**config.mk**
```make
export PLATFORM = asap7
export DESIGN_NAME = bus_arbiter
export DESIGN_NICKNAME = d
export VERILOG_FILES = /design/src/rtl/bus_arbiter_pkg.sv /design/src/rtl/bus_arbiter_round_robin_select.sv /design/src/rtl/bus_arbiter.sv
export SDC_FILE = /design/constraint.sdc
export NUM_CORES = 1
export LEC_CHECK = 0
export ABC_AREA = 1
export BUFFER_PORTS_ARGS = -buffer_cell BUFx2_ASAP7_75t_R
export CAP_MARGIN = 30
export CORE_MARGIN = 2.5
export CORE_UTILIZATION = 59
export CORNER = WC
export CTS_BUF_LIST = BUFx4_ASAP7_75t_R
export DETAILED_ROUTE_END_ITERATION = 10
export GPL_TIMING_DRIVEN = 0
export PLACE_DENSITY = 0.89
export SYNTH_ARGS = -nofsm -noshare
export SYNTH_HDL_FRONTEND = slang
export SYNTH_SLANG_ARGS = --single-unit
```
**constraint.sdc**
```tcl
# times in ps, capacitances in fF
create_clock -name clock -period 640 [get_ports clock]
set_input_delay 128 -clock clock [delete_from_list [all_inputs] [get_ports clock]]
set_output_delay 128 -clock clock [all_outputs]
set_load 0.5 [all_outputs]
```
**src/rtl/bus_arbiter_pkg.sv**
```systemverilog
// Shared types and defaults for the round-robin bus arbiter.
package bus_arbiter_pkg;

  typedef enum logic {
    ARB_IDLE  = 1'b0,
    ARB_OWNED = 1'b1
  } arb_state_t;

  localparam int DEFAULT_MAX_HOLD = 16;

endpackage

```
**src/rtl/bus_arbiter_round_robin_select.sv**
```systemverilog
// Combinational round-robin pick: the first set request strictly after pointer,
// wrapping, found by scanning a doubled copy of the request vector.
module round_robin_select
  import bus_arbiter_pkg::*;
#(
  parameter int N_REQ = 4,
  parameter int ID_W  = (N_REQ > 1) ? $clog2(N_REQ) : 1
) (
  input  logic [N_REQ-1:0] req,
  input  logic [ID_W-1:0]  pointer,
  output logic [N_REQ-1:0] gnt,
  output logic [ID_W-1:0]  id,
  output logic             any
);

  logic [2*N_REQ-1:0] w_dbl;
  logic               w_found;

  assign w_dbl = {req, req};

  // Window pointer+1 .. pointer+N_REQ of the doubled vector is one full wrap.
  always_comb begin
    w_found = 1'b0;
    gnt     = '0;
    id      = '0;
    for (int k = 0; k < 2 * N_REQ; k++) begin
      if (!w_found && (k > int'(pointer)) && (k <= int'(pointer) + N_REQ) && w_dbl[k]) begin
        w_found          = 1'b1;
        gnt[k % N_REQ]   = 1'b1;
        id               = ID_W'(k % N_REQ);
      end
    end
    any = w_found;
  end

endmodule

```
**src/rtl/bus_arbiter.sv**
```systemverilog
// Round-robin owner for one split-transaction bus: registered one-hot grant,
// owner hold via bhold, and a sticky watchdog that breaks over-long holds.
module bus_arbiter
  import bus_arbiter_pkg::*;
#(
  parameter int N_REQ    = 4,
  parameter int MAX_HOLD = DEFAULT_MAX_HOLD,
  parameter int ID_W     = (N_REQ > 1) ? $clog2(N_REQ) : 1
) (
  input  logic             clock,
  input  logic             reset,
  input  logic [N_REQ-1:0] breq,
  input  logic [N_REQ-1:0] bhold,
  output logic [N_REQ-1:0] bgnt,
  output logic             grant_valid,
  output logic [ID_W-1:0]  grant_id,
  output logic             hold_timeout,
  output logic [ID_W-1:0]  timeout_id
);

  localparam int CNT_W = ($clog2(MAX_HOLD + 1) > 1) ? $clog2(MAX_HOLD + 1) : 1;

  arb_state_t       r_state, w_state_nxt;
  logic [N_REQ-1:0] r_bgnt, w_bgnt_nxt;
  // last_owner doubles as the current owner while OWNED.
  logic [ID_W-1:0]  r_last_owner, w_last_nxt;
  logic [CNT_W-1:0] r_hold_cnt, w_cnt_nxt;
  logic             r_timeout, w_timeout_nxt;
  logic [ID_W-1:0]  r_timeout_id, w_timeout_id_nxt;

  logic [N_REQ-1:0] w_sel_gnt;
  logic [ID_W-1:0]  w_sel_id;
  logic             w_sel_any;
  logic             w_own_hold, w_keep, w_expire, w_release;

  round_robin_select #(
    .N_REQ (N_REQ),
    .ID_W  (ID_W)
  ) u_select (
    .req     (breq),
    .pointer (r_last_owner),
    .gnt     (w_sel_gnt),
    .id      (w_sel_id),
    .any     (w_sel_any)
  );

  assign w_own_hold = bhold[r_last_owner];
  assign w_keep     = w_own_hold && ((MAX_HOLD == 0) || (r_hold_cnt < CNT_W'(MAX_HOLD)));
  assign w_expire   = w_own_hold && (MAX_HOLD != 0) && (r_hold_cnt == CNT_W'(MAX_HOLD));

  always_comb begin
    w_state_nxt      = r_state;
    w_bgnt_nxt       = r_bgnt;
    w_last_nxt       = r_last_owner;
    w_cnt_nxt        = r_hold_cnt;
    w_timeout_nxt    = r_timeout;
    w_timeout_id_nxt = r_timeout_id;
    w_release        = 1'b0;

    case (r_state)
      ARB_IDLE: w_release = 1'b1;
      ARB_OWNED: begin
        if (w_keep) begin
          if (r_hold_cnt != '1) w_cnt_nxt = r_hold_cnt + 1'b1;
        end else begin
          w_release = 1'b1;
          if (w_expire) begin
            w_timeout_nxt = 1'b1;
            if (!r_timeout) w_timeout_id_nxt = r_last_owner;
          end
        end
      end
      default: w_release = 1'b1;
    endcase

    // Hand-over in the same edge; previous owner is searched last.
    if (w_release) begin
      if (w_sel_any) begin
        w_state_nxt = ARB_OWNED;
        w_bgnt_nxt  = w_sel_gnt;
        w_last_nxt  = w_sel_id;
        w_cnt_nxt   = CNT_W'(1);
      end else begin
        w_state_nxt = ARB_IDLE;
        w_bgnt_nxt  = '0;
        w_cnt_nxt   = '0;
      end
    end
  end

  always_ff @(posedge clock) begin
    if (reset) begin
      r_state      <= ARB_IDLE;
      r_bgnt       <= '0;
      r_last_owner <= ID_W'(N_REQ - 1);
      r_hold_cnt   <= '0;
      r_timeout    <= 1'b0;
      r_timeout_id <= '0;
    end else begin
      r_state      <= w_state_nxt;
      r_bgnt       <= w_bgnt_nxt;
      r_last_owner <= w_last_nxt;
      r_hold_cnt   <= w_cnt_nxt;
      r_timeout    <= w_timeout_nxt;
      r_timeout_id <= w_timeout_id_nxt;
    end
  end

  assign bgnt         = r_bgnt;
  assign grant_valid  = |r_bgnt;
  assign grant_id     = (|r_bgnt) ? r_last_owner : '0;
  assign hold_timeout = r_timeout;
  assign timeout_id   = r_timeout_id;

endmodule

```
* After elaboration in Yosys (flattened, before gate mapping) *
Index checks and enable logic that the tools add are counted.

word-level totals
  input port bits = 10
  logic and storage cells = 89
  bits in registers = 15
  memories kept = 0
  latch bits = 0
  bits in writable memories = 0
  output and inout bits = 10
  ROM bits = 0

cells by class
  divide/modulo/power cells = 0
  shift-type cells = 0
  multipliers = 0
  equal/unequal tests = 2
  bitwise logic cells = 3
  $add $sub $neg = 2
  multiplexer cells = 32
  reductions and logical operators = 32
  $lt $le $gt $ge = 12

operator list
  operator               count
  $le A4 B32 Y1 const A  4
  $le A3 B32 Y1 const A  2
  $le A2 B32 Y1 const A  1
  $mux W5                4
  $logic_and A1 B1 Y1    18
  $mux W1                18
  $mux W2                7
  $logic_not A1 Y1       6
  $reduce_and A3 Y1      2
  $reduce_bool A2 Y1     3
  $add A5 B1 Y5 const B  1
  $eq A5 B5 Y1 const B   1
  $lt A5 B5 Y1 const B   1
  $ne A5 B5 Y1 const B   1
  $add A2 B3 Y4 const B  1
  $gt A2 B2 Y1 const A   2
  $mux W4                1
  $reduce_and A4 Y1      1
  $reduce_or A4 Y1       1
  $lt A2 B3 Y1 const B   1
  $not A1 Y1             3
  $bmux W1 S2            1
  $gt A1 B2 Y1 const A   1
  $pmux W1 S2            1
  $reduce_and A2 Y1      1

* Logic depth before layout (Yosys ltp) *
Gate-level depths: netlist of the first run.

  word-level depth = 33
  mapped depth = 8

* By module *
Synthesis of the first run repeated with hierarchy kept, for this count alone.

second synthesis, totals
  cell total of the unflattened synthesis = 132
  area total of the unflattened synthesis = 15.586 um2

by module, submodules not included
  module              times used  area each (um2)  cells each  sequential area each (um2)
  bus_arbiter         1           12.553           101         4.374
  round_robin_select  1           3.033            31          0.000

* Worst setup path after synthesis of the first run *
Ideal clock, no wire load.

  kind = register to register
  from = register r_last_owner[0]
  to = register r_last_owner[1]
  period minus slack after synthesis = 381.1 ps
  stages on the path, launching flop included = 9
  arrival time = 351.2 ps
  data required time = 610.2 ps
  setup slack = 258.9 ps
  path through = DFFHQNx1 > INVx4 > OA21x2 > OAI21x1 > NAND2x2 > AND2x4 > AOI21x1 > OAI21x1 > NAND2x2

on the way
  word-level cells in the longest chain between the ends = 32

ends and longest elaborated chain
  element                            line                                  source
  start: declaration                 bus_arbiter.sv:26                     logic [ID_W-1:0] r_last_owner, w_last_nxt;
  start signal: assignment           bus_arbiter.sv:95                     r_last_owner <= ID_W'(N_REQ - 1);
  start signal: assignment           bus_arbiter.sv:102                    r_last_owner <= w_last_nxt;
  $add A2 B3 Y4                      n/a
  $le A2 B32 Y1                      bus_arbiter_round_robin_select.sv:27  if (!w_found && (k > int'(pointer)) && (k <= int'(pointer) + N_REQ) && w_dbl[k]) begin
  $logic_and A1 B1 Y1 (2 in series)  bus_arbiter_round_robin_select.sv:27
  $mux W1                            bus_arbiter_round_robin_select.sv:27
  $logic_not A1 Y1                   bus_arbiter_round_robin_select.sv:27
  $logic_and A1 B1 Y1 (3 in series)  bus_arbiter_round_robin_select.sv:27
  $mux W1                            bus_arbiter_round_robin_select.sv:27
  $logic_not A1 Y1                   bus_arbiter_round_robin_select.sv:27
  [11 not listed]                    n/a
  $mux W1                            bus_arbiter_round_robin_select.sv:27
  $logic_not A1 Y1                   bus_arbiter_round_robin_select.sv:27
  $logic_and A1 B1 Y1 (2 in series)  bus_arbiter_round_robin_select.sv:27
  $mux W1                            bus_arbiter_round_robin_select.sv:27
  $logic_not A1 Y1                   bus_arbiter_round_robin_select.sv:27
  $logic_and A1 B1 Y1 (2 in series)  bus_arbiter_round_robin_select.sv:27
  $mux W1                            bus_arbiter_round_robin_select.sv:27
  $reduce_and A2 Y1 (no line)        n/a

Parallel ways exist; a longest one is shown, timed or not. The select of a mux whose other input is x is not followed.
A chain may end at the register's enable or synchronous reset.

* Final worst setup path of the first run *
  from = register r_bgnt[0], in the netlist bgnt[0]
  to = output port grant_id[0]

on the way
  word-level cells in the longest chain between the ends = 2

ends and longest elaborated chain
  element                   line                source
  start: declaration        bus_arbiter.sv:24   logic [N_REQ-1:0] r_bgnt, w_bgnt_nxt;
  start signal: assignment  bus_arbiter.sv:101  r_bgnt <= w_bgnt_nxt;
  $reduce_or A4 Y1          bus_arbiter.sv:111  assign grant_id = (|r_bgnt) ? r_last_owner : '0;
  $mux W2                   bus_arbiter.sv:111
  end: declaration          bus_arbiter.sv:16   output logic [ID_W-1:0] grant_id,

No other way between the ends.

==> flow_summary_export.csv, run 1 <==
group,metric,value,unit
status,run_status,"finished clean",
clock_network,clk_pin_slew_worst_paths,28,ps
floorplanning,die_w,9.65,µm
floorplanning,die_area,93.2,µm²
yosys,synthesis.area,12.8,µm²
yosys,synthFlopType,"DFFHQNx1",
setup_path,worstSetupStartpoint,"bgnt[0]$_SDFFE_PP0P_",
routing,drt_iter0_drc,31,
setup_path,slowest_stage,"DFFHQNx1",
place,dpl-instance-area,15.0,µm²
routing,wire_per_inst,1.46,µm
timing,fin_crit_sh,70.2,%
worst_hold_path,min_from,"reset",
routing,route.m4.wl,14,µm
clock_network,cts_setup_buffers,0,
clock_network,cts_num_sinks,15,
routing,avgViaCountPerCell,5.53,
setup_path,critPathMaxFanout,3,
yosys,ys_seq_elements,15,
floorplanning,io_pins,20,
place,dpl.hpwl,203,µm
timing,skew,2.78,ps
yosys,async_flop_share,0,%
timing,final_max_slew_viol_count,0,
routing,wirelength,230,µm
timing,hold_violations,0,
yosys,yosysSeqAreaShare,34.2,%
final_layout,final_area,15.4,µm²
yosys,synth.avg_cell_area,0.124,µm²
routing,drc,0,
global_routing,grt_overflow,0,
floorplanning,core_area,19.8,µm²
final_layout,nets,136,
power,p_leak,178,nW
routing,dr.pass1.iters,2,
yosys,yosysWarnings,1,
global_routing,grt_pass1_wl,392,µm
setup_path,r2r-start,"r_last_owner[0]$_SDFFE_PP1P_",
timing,min_period,450,ps
floorplanning,core.rowCount,16,
clock_network,htree_levels,1,
floorplanning,initial_core_util,64.4,%
final_layout,drive_above_1_share,41.6,%
yosys,synth.net_count,113,
setup_path,r2r_cells,8,
timing,grt_setup_unrepaired,"no",
clock_network,cts_buffer_depth,2,
place,port_buffers,18,
timing,finalSetupTns,0,ps
final_layout,diodes,0,
timing,fmax,2220,MHz
clock_network,cts_tree,"built",
setup_path,startpoint_type,"register",
timing,worst_pin_slew,114,ps
yosys,yosysUniqueCellTypes,22,
setup_path,worstSetupPathType,"register to output pin",
final_layout,syn2layout_area_growth,20.8,%
setup_path,cp-end-kind,"output pin",
global_routing,grt_util_all_layers,3.29,%
routing,vias,868,
clock_network,cts-root-buf,"BUFx4",
timing,setup_violations,0,
global_routing,grt_pass1_vias,903,
timing,slew_headroom,64.3,%
clock_network,post_cts_resized,0,
power,vdd.ir_drop.worst,1.99,mV
setup_path,cp.required,512,ps
setup_path,crit_chain,"INVx1, OR4x1, BUFx2, AND2x2, BUFx2",
floorplanning,chipHeight,9.65,µm
routing,drtAntennaViolNets,0,
worst_hold_path,hold_class,"primary input to register",
job,cap_violations,0,
place,place_congestion,0.499,
global_routing,grt_max_degree,9,
setup_path,worstPathArrival,322,ps
power,p_per_area,5060,mW/mm²
clock_network,postCtsHoldBufs,0,
yosys,synthCells,103,
setup_path,crit_top_cell,"BUFx2",
setup_path,critPathMaxStageDelay,77,ps
routing,dr_wl_m3,121,µm
routing,wl_m2,75,µm
clock_network,numCtsBuffers,3,
clock_network,insertion_delay,70,ps
worst_hold_path,whs_path_depth,2,
## cells by family (layout without fill, tap and decap cells)
group	after synthesis	after routing	synth area share, %
AND/OR/NAND/NOR	36	36	30.9
AO/OA/AOI/OAI	28	28	24.7
buffers and inverters	23	45	8.90
flip-flops	15	15	34.2
XOR/XNOR	1	1	1.26
## routing by layer
layer	share of wire [%]	up-vias	track usage, %
M7	0	-	0
M6	0	0	0
M5	8.3	0	2.17
M4	6.1	14	1.16
M3	53	39	6.89
M2	33	442	5.77
M1	-	373	-
## layout make-up
cell class                      instances  area [µm²]
Clock buffer                            4       0.408
Tap cell                               32       0.933
Inverter                               21       0.991
Sequential cell                        15        4.37
Timing Repair Buffer                   18        1.31
Multi-Input combinational cell         65        7.26
Fill cell                             104        4.40
Buffer                                  2       0.146
## cell usage in the layout, fill, tap and decap left out
master,count
NAND2x2,5
DFFHQNx1,15
NOR3x1,1
OR4x1,2
XOR2x2,1
INVx1,19
BUFx4,4
NOR2x1,7
OR2x2,1
INVx3,1
NAND3x1,4
AND2x4,1
OA21x2,8
AO21x1,3
AO22x2,3
NAND2x1,4
AOI21x1,8
NOR2x2,1
AND3x1,4
AND2x2,6
INVx4,1
OAI21x1,6
BUFx2,20
## final timing paths
kind / endpoint / slack, ps
min: timeout_id[0]$_SDFFE_PP0P_ / 90
max reg2reg: r_last_owner[1]$_SDFFE_PP1P_ / 241
min reg2reg: timeout_id[0]$_SDFFE_PP0P_ / 99
max: grant_id[0] / 190
## power breakdown
group	switching, W	internal, W
clock network	0.00000673	0.00000875
registers	0.00000305	0.0000264
logic	0.0000177	0.0000152
## state kept, by name, summed over array words and instances, names as in the netlist
| name | flops |
|---|---|
| hold_timeout | 1 |
| r_state | 1 |
| timeout_id | 2 |
| bgnt | 4 |
| r_last_owner | 2 |
| r_hold_cnt | 5 |
## cell usage after synthesis (2+ instances only)
master / count / area, µm²
NAND2x2: 5 / 0.729
OAI21x1: 6 / 0.700
AO22x2: 3 / 0.437
OA21x2: 8 / 0.816
NAND2x1: 4 / 0.350
AND3x1: 4 / 0.350
BUFx2: 2 / 0.146
INVx1: 19 / 0.831
AO21x1: 3 / 0.262
NOR2x1: 7 / 0.612
NAND3x1: 4 / 0.642
OR4x1: 2 / 0.204
DFFHQNx1: 15 / 4.37
AOI21x1: 8 / 0.933
AND2x2: 6 / 0.525
## worst max-delay path: cells and delay by family, from the launching register on
family / cells / cell delay, ps
buf+inv: 3 / 85
flops: 1 / 77
simple gates: 2 / 89
## per-stage QoR
step / hold slack, ps / instances / setup slack, ps / utilization [%] / power, W
floorplan: 94.5 / 103 / 259 / - / 0.0000568
global placement: 97.1 / 153 / 214 / 75.7 / 0.0000632
detailed placement: 98.9 / 153 / 205 / 75.7 / 0.0000638
CTS: 90.0 / 157 / 188 / 77.8 / 0.0000786
global route: 91.4 / 157 / 178 / 77.8 / 0.0000810
finish: 90.3 / 157 / 190 / 77.8 / 0.0000780
(Power assumes the default switching activity.)
==> run 2: changes to the inputs <==
Settings changed: ABC_AREA 1 to 0, CORE_UTILIZATION 59 to 56, PLACE_DENSITY 0.89 to 0.85.
Clock period 640 ps to 430 ps, I/O delays scaled along.
==> flow_summary_export.csv, run 2 <==
group,metric,value,unit
timing,fin_crit_sh,94.8,%
clock_network,cts_num_sinks,15,
yosys,synthTopCellsByArea,"DFFHQNx1 (36%), OA21x2 (7.5%), AND2x2 (6.4%), INVx1 (5.7%), AO21x1 (3.6%)",
final_layout,nets,133,
timing,min_period,408,ps
floorplanning,initial_core_util,61.7,%
floorplanning,core.rowCount,16,
final_layout,syn2layout_area_growth,22.3,%
power,vdd.ir_drop.worst,2.59,mV
yosys,yosysUniqueCellTypes,29,
clock_network,insertion_delay,71,ps
worst_hold_path,min_from,"reset",
setup_path,worstSetupStartpoint,"r_last_owner[0]$_SDFFE_PP1P_",
clock_network,htree_levels,1,
yosys,yosys.area.top_type,"DFFHQNx1",
clock_network,cts_setup_buffers,0,
clock_network,numCtsBuffers,3,
routing,drc,0,
place,placed_cells_incl_taps,150,
final_layout,n_fill_cell,120,
setup_path,critPathMaxFanout,8,
timing,final_max_slew_viol_count,0,
final_layout,drive_above_1_share,45.9,%
floorplanning,die_w,9.67,µm
yosys,synthFlopType,"DFFHQNx1",
clock_network,clk_pin_slew_worst_paths,28,ps
routing,dr_wl_m3,103,µm
routing,wire_per_inst,1.55,µm
yosys,synthCells,99,
routing,dr.pass1.iters,2,
routing,wl_m2,89,µm
place,dpl.hpwl,199,µm
floorplanning,chipHeight,9.67,µm
yosys,yosysSeqAreaShare,35.8,%
yosys,synth.net_count,109,
yosys,netlist.area_leader.share,35.8,%
timing,skew,3.27,ps
yosys,yosysWarnings,1,
yosys,ys_seq_elements,15,
timing,grt_setup_unrepaired,"no",
routing,drt_iter0_drc,28,
setup_path,cp-end-kind,"register",
yosys,synth.most_common_cell,"INVx1",
job,cap_violations,0,
yosys,async_flop_share,0,%
setup_path,startpoint_type,"register",
routing,route.m4.wl,37,µm
global_routing,grt_util_all_layers,3.34,%
final_layout,finalNonFillerCells,154,
routing,wirelength,238,µm
final_layout,largest_reg_flops,5,
clock_network,cts-root-buf,"BUFx4",
place,port_buffers,19,
global_routing,grt_max_degree,11,
routing,drtAntennaViolNets,0,
final_layout,diodes,0,
routing,avgViaCountPerCell,5.81,
final_layout,regMostFlops,"r_hold_cnt",
clock_network,cts_tree,"built",
worst_hold_path,hold_class,"primary input to register",
global_routing,grt_pass1_vias,858,
clock_network,cts_buffer_depth,2,
place,place_congestion,0.470,
timing,slew_headroom,62.2,%
routing,vias,894,
clock_network,post_cts_resized,0,
final_layout,final_common_cell,"BUFx2",
global_routing,grt_pass1_wl,389,µm
yosys,netlist_top_cells_count,"INVx1 (16), DFFHQNx1 (15), AND2x2 (9), OA21x2 (9)",
setup_path,worstSetupPathType,"register to register",
yosys,synthesis.area,12.2,µm²
power,p_per_area,5880,mW/mm²
floorplanning,io_pins,20,
setup_path,worstPathArrival,462,ps
yosys,synth.avg_cell_area,0.124,µm²
power,p_leak,183,nW
timing,finalSetupTns,0,ps
setup_path,cp.required,485,ps
timing,hold_violations,0,
global_routing,grt_overflow,0,
floorplanning,core_area,19.8,µm²
final_layout,layout_common_cells,"BUFx2 (19), INVx1 (16), DFFHQNx1 (15)",
clock_network,postCtsHoldBufs,0,
timing,fmax,2450,MHz
setup_path,r2r-start,"r_last_owner[0]$_SDFFE_PP1P_",
timing,worst_pin_slew,121,ps
floorplanning,die_area,93.6,µm²
status,run_status,"finished clean",
routing,maxUsedRoutingLayer,"M5",
timing,setup_violations,0,
-- run 2: cell count changes after synthesis, moves of 3 or more --
cell,before,now
NAND2x2,5,0
OAI21x1,6,2
AO22x2,3,0
NAND3x1,4,1
AOI21x1,8,1
OR3x1,0,3
INVx1,19,16
AND4x1,0,4
AND2x2,6,9
-- run 2: layer usage --
| layer | track usage [%] | up-vias |
|---|---|---|
| M1 | - | 382 |
| M2 | 6.85 | 452 |
| M3 | 5.78 | 51 |
| M4 | 2.58 | 9 |
| M5 | 1.26 | 0 |
| M6 | 0 | 0 |
| M7 | 0 | - |
-- run 2: path summary, 6_finish.rpt --
path              cells past startpoint                         end  slack, ps
hold / removal                        2  timeout_id[0]$_SDFFE_PP0P_         41
hold reg to reg                       1  timeout_id[0]$_SDFFE_PP0P_         86
setup reg to reg                      5    r_hold_cnt[2]$_SDFF_PP0_         22
setup / recovery                      5    r_hold_cnt[2]$_SDFF_PP0_         22
-- run 2: logic make-up (layout without fill, tap and decap cells) --
group	count (synthesis)	after routing	synth area share, %
compound gates	24	24	21.3
buf+inv	19	42	7.87
xor+xnor	2	2	2.62
simple gates	39	39	32.4
flops	15	15	35.8
-- run 2: critical path, stage by stage (launching register included) --
cell and delay [ps]:
DFFHQNx1 128, INVx4 32, OA211x2 78, OR3x2 75, OR4x1 65, INVx2 13
-- run 2: area by class of cell --
type | instances | area [µm²] | area share, %
multi-input cells | 65 | 6.90 | 46.1
flip-flops and latches | 15 | 4.37 | 29.2
repair buffers | 19 | 1.39 | 9.26
well taps | 32 | 0.933 | 6.24
inverters | 18 | 0.846 | 5.65
clock buffers | 4 | 0.408 | 2.73
plain buffers | 1 | 0.117 | 0.780
-- run 2: metrics by stage --
stage / util [%] / worst slack [ps] / area (µm²) / power (W) / hold WS (ps)
6_report: 75.4 / 22.5 / 15.0 / 0.0000880 / 41.2
5_1_grt: 75.4 / 10.3 / 15.0 / 0.0000911 / 43.4
4_1_cts: 75.4 / 23.1 / 15.0 / 0.0000885 / 42.5
3_5_place_dp: 73.4 / 20.1 / 14.6 / 0.0000663 / 85.5
3_3_place_gp: 73.4 / 22.8 / 14.6 / 0.0000658 / 85.8
2_1_floorplan: - / 45.6 / 12.2 / 0.0000592 / 79.0
-- run 2: power breakdown --
part | total [W] | switching (W) | internal [W]
Clock | 0.0000232 | 0.0000101 | 0.0000130
Sequential | 0.0000382 | 0.00000258 | 0.0000356
Combinational | 0.0000266 | 0.0000128 | 0.0000137
Total | 0.0000880 | 0.0000255 | 0.0000623
==> run 3: changes to the inputs <==
Settings changed: MAX_ROUTING_LAYER from default to M5.
==> flow_summary_export.csv, run 3 (synthesized netlist as in run 2, its figures left out) <==
group,metric,value,unit
routing,drtAntennaViolNets,0,
global_routing,grt_overflow,0,
setup_path,critPathMaxFanout,8,
final_layout,nets,133,
routing,route.m4.wl,39,µm
clock_network,cts_num_sinks,15,
setup_path,cp-end-kind,"register",
global_routing,grt_pass1_vias,859,
timing,min_period,408,ps
routing,drc,0,
place,place_congestion,0.511,
clock_network,insertion_delay,71,ps
global_routing,grt_util_all_layers,4.34,%
timing,grt_setup_unrepaired,"no",
status,run_status,"finished clean",
timing,slew_headroom,62.0,%
routing,vias,909,
global_routing,grt_pass1_wl,388,µm
floorplanning,io_pins,20,
floorplanning,chipHeight,9.67,µm
timing,fmax,2450,MHz
timing,fin_crit_sh,94.9,%
timing,hold_violations,0,
clock_network,cts_buffer_depth,2,
place,port_buffers,19,
power,p_leak,183,nW
final_layout,largest_reg_flops,5,
power,vdd.ir_drop.worst,2.59,mV
timing,final_max_slew_viol_count,0,
timing,skew,2.80,ps
floorplanning,initial_core_util,61.7,%
clock_network,cts-root-buf,"BUFx4",
global_routing,grt_max_degree,11,
clock_network,cts_setup_buffers,0,
routing,dr.pass1.iters,2,
setup_path,ff2ff_setup_slack,22,ps
final_layout,diodes,0,
floorplanning,core.rowCount,16,
clock_network,numCtsBuffers,3,
job,cap_violations,0,
setup_path,worstSetupPathType,"register to register",
clock_network,cts_tree,"built",
routing,drt_iter0_drc,23,
routing,wirelength,236,µm
floorplanning,die_area,93.6,µm²
routing,wl_m2,88,µm
clock_network,clk_pin_slew_worst_paths,28,ps
setup_path,worstPathArrival,462,ps
final_layout,layout_common_cells,"BUFx2 (19), INVx1 (16), DFFHQNx1 (15)",
clock_network,post_cts_resized,0,
timing,setup_violations,0,
clock_network,htree_levels,1,
power,p_per_area,5880,mW/mm²
routing,avgViaCountPerCell,5.90,
routing,wire_per_inst,1.53,µm
floorplanning,die_w,9.67,µm
routing,dr_wl_m3,99,µm
floorplanning,core_area,19.8,µm²
final_layout,post-route-util,75.4,%
final_layout,regMostFlops,"r_hold_cnt",
final_layout,drive_above_1_share,45.9,%
final_layout,final_common_cell,"BUFx2",
worst_hold_path,hold_class,"primary input to register",
timing,worst_pin_slew,122,ps
place,dpl.hpwl,199,µm
setup_path,cp.required,484,ps
setup_path,startpoint_type,"register",
clock_network,postCtsHoldBufs,0,
timing,finalSetupTns,0,ps
final_layout,syn2layout_area_growth,22.3,%
run 3: cell counts in the layout (fill, tap and decap cells not counted):
Identical to the previous run, type by type.
run 3: routing by layer:
metal | GRT usage, % | part of all wire (%)
M7 | - | 0
M6 | - | 0
M5 | 1.30 | 3.4
M4 | 2.76 | 17
M3 | 5.65 | 42
M2 | 6.81 | 37
run 3: where the power goes:
part           leakage, nW  total (W)  internal, W  switching (W)
Sequential            41.0  0.0000382    0.0000356     0.00000257
Combinational          135  0.0000266    0.0000137      0.0000128
Clock                 6.60  0.0000231    0.0000130      0.0000101
Total                  183  0.0000880    0.0000623      0.0000255
run 3: cell type report:
| cell class | count | area, µm² |
|---|---|---|
| multi-input combinational | 65 | 6.90 |
| fill | 120 | 4.87 |
| sequential | 15 | 4.37 |
| timing repair buffer | 19 | 1.39 |
| tap | 32 | 0.933 |
| inverter | 18 | 0.846 |
| clock buffer | 4 | 0.408 |
| buffer | 1 | 0.117 |
run 3: final timing paths:
kind | start | endpoint | depth (start not counted)
worst min-delay path | reset | timeout_id[0]$_SDFFE_PP0P_ | 2
worst min register to register | timeout_id[0]$_SDFFE_PP0P_ | timeout_id[0]$_SDFFE_PP0P_ | 1
worst max register to register | r_last_owner[0]$_SDFFE_PP1P_ | r_hold_cnt[2]$_SDFF_PP0_ | 5
worst max-delay path | r_last_owner[0]$_SDFFE_PP1P_ | r_hold_cnt[2]$_SDFF_PP0_ | 5
run 3: metrics by stage:
step	total power, W	instances	hold slack [ps]	area [µm²]	worst slack, ps
after floorplan	0.0000592	99	79.0	12.2	45.6
after global placement	0.0000658	150	85.8	14.6	22.7
after detailed placement	0.0000663	150	85.5	14.6	20.0
after CTS	0.0000885	154	42.5	15.0	23.1
after global routing	0.0000910	154	43.4	15.0	9.82
final	0.0000880	154	41.2	15.0	21.8
run 3: critical path, stage by stage (launching register included):
cell and delay (ps):
DFFHQNx1 128, INVx4 32, OA211x2 78, OR3x2 75
OR4x1 65, INVx2 13
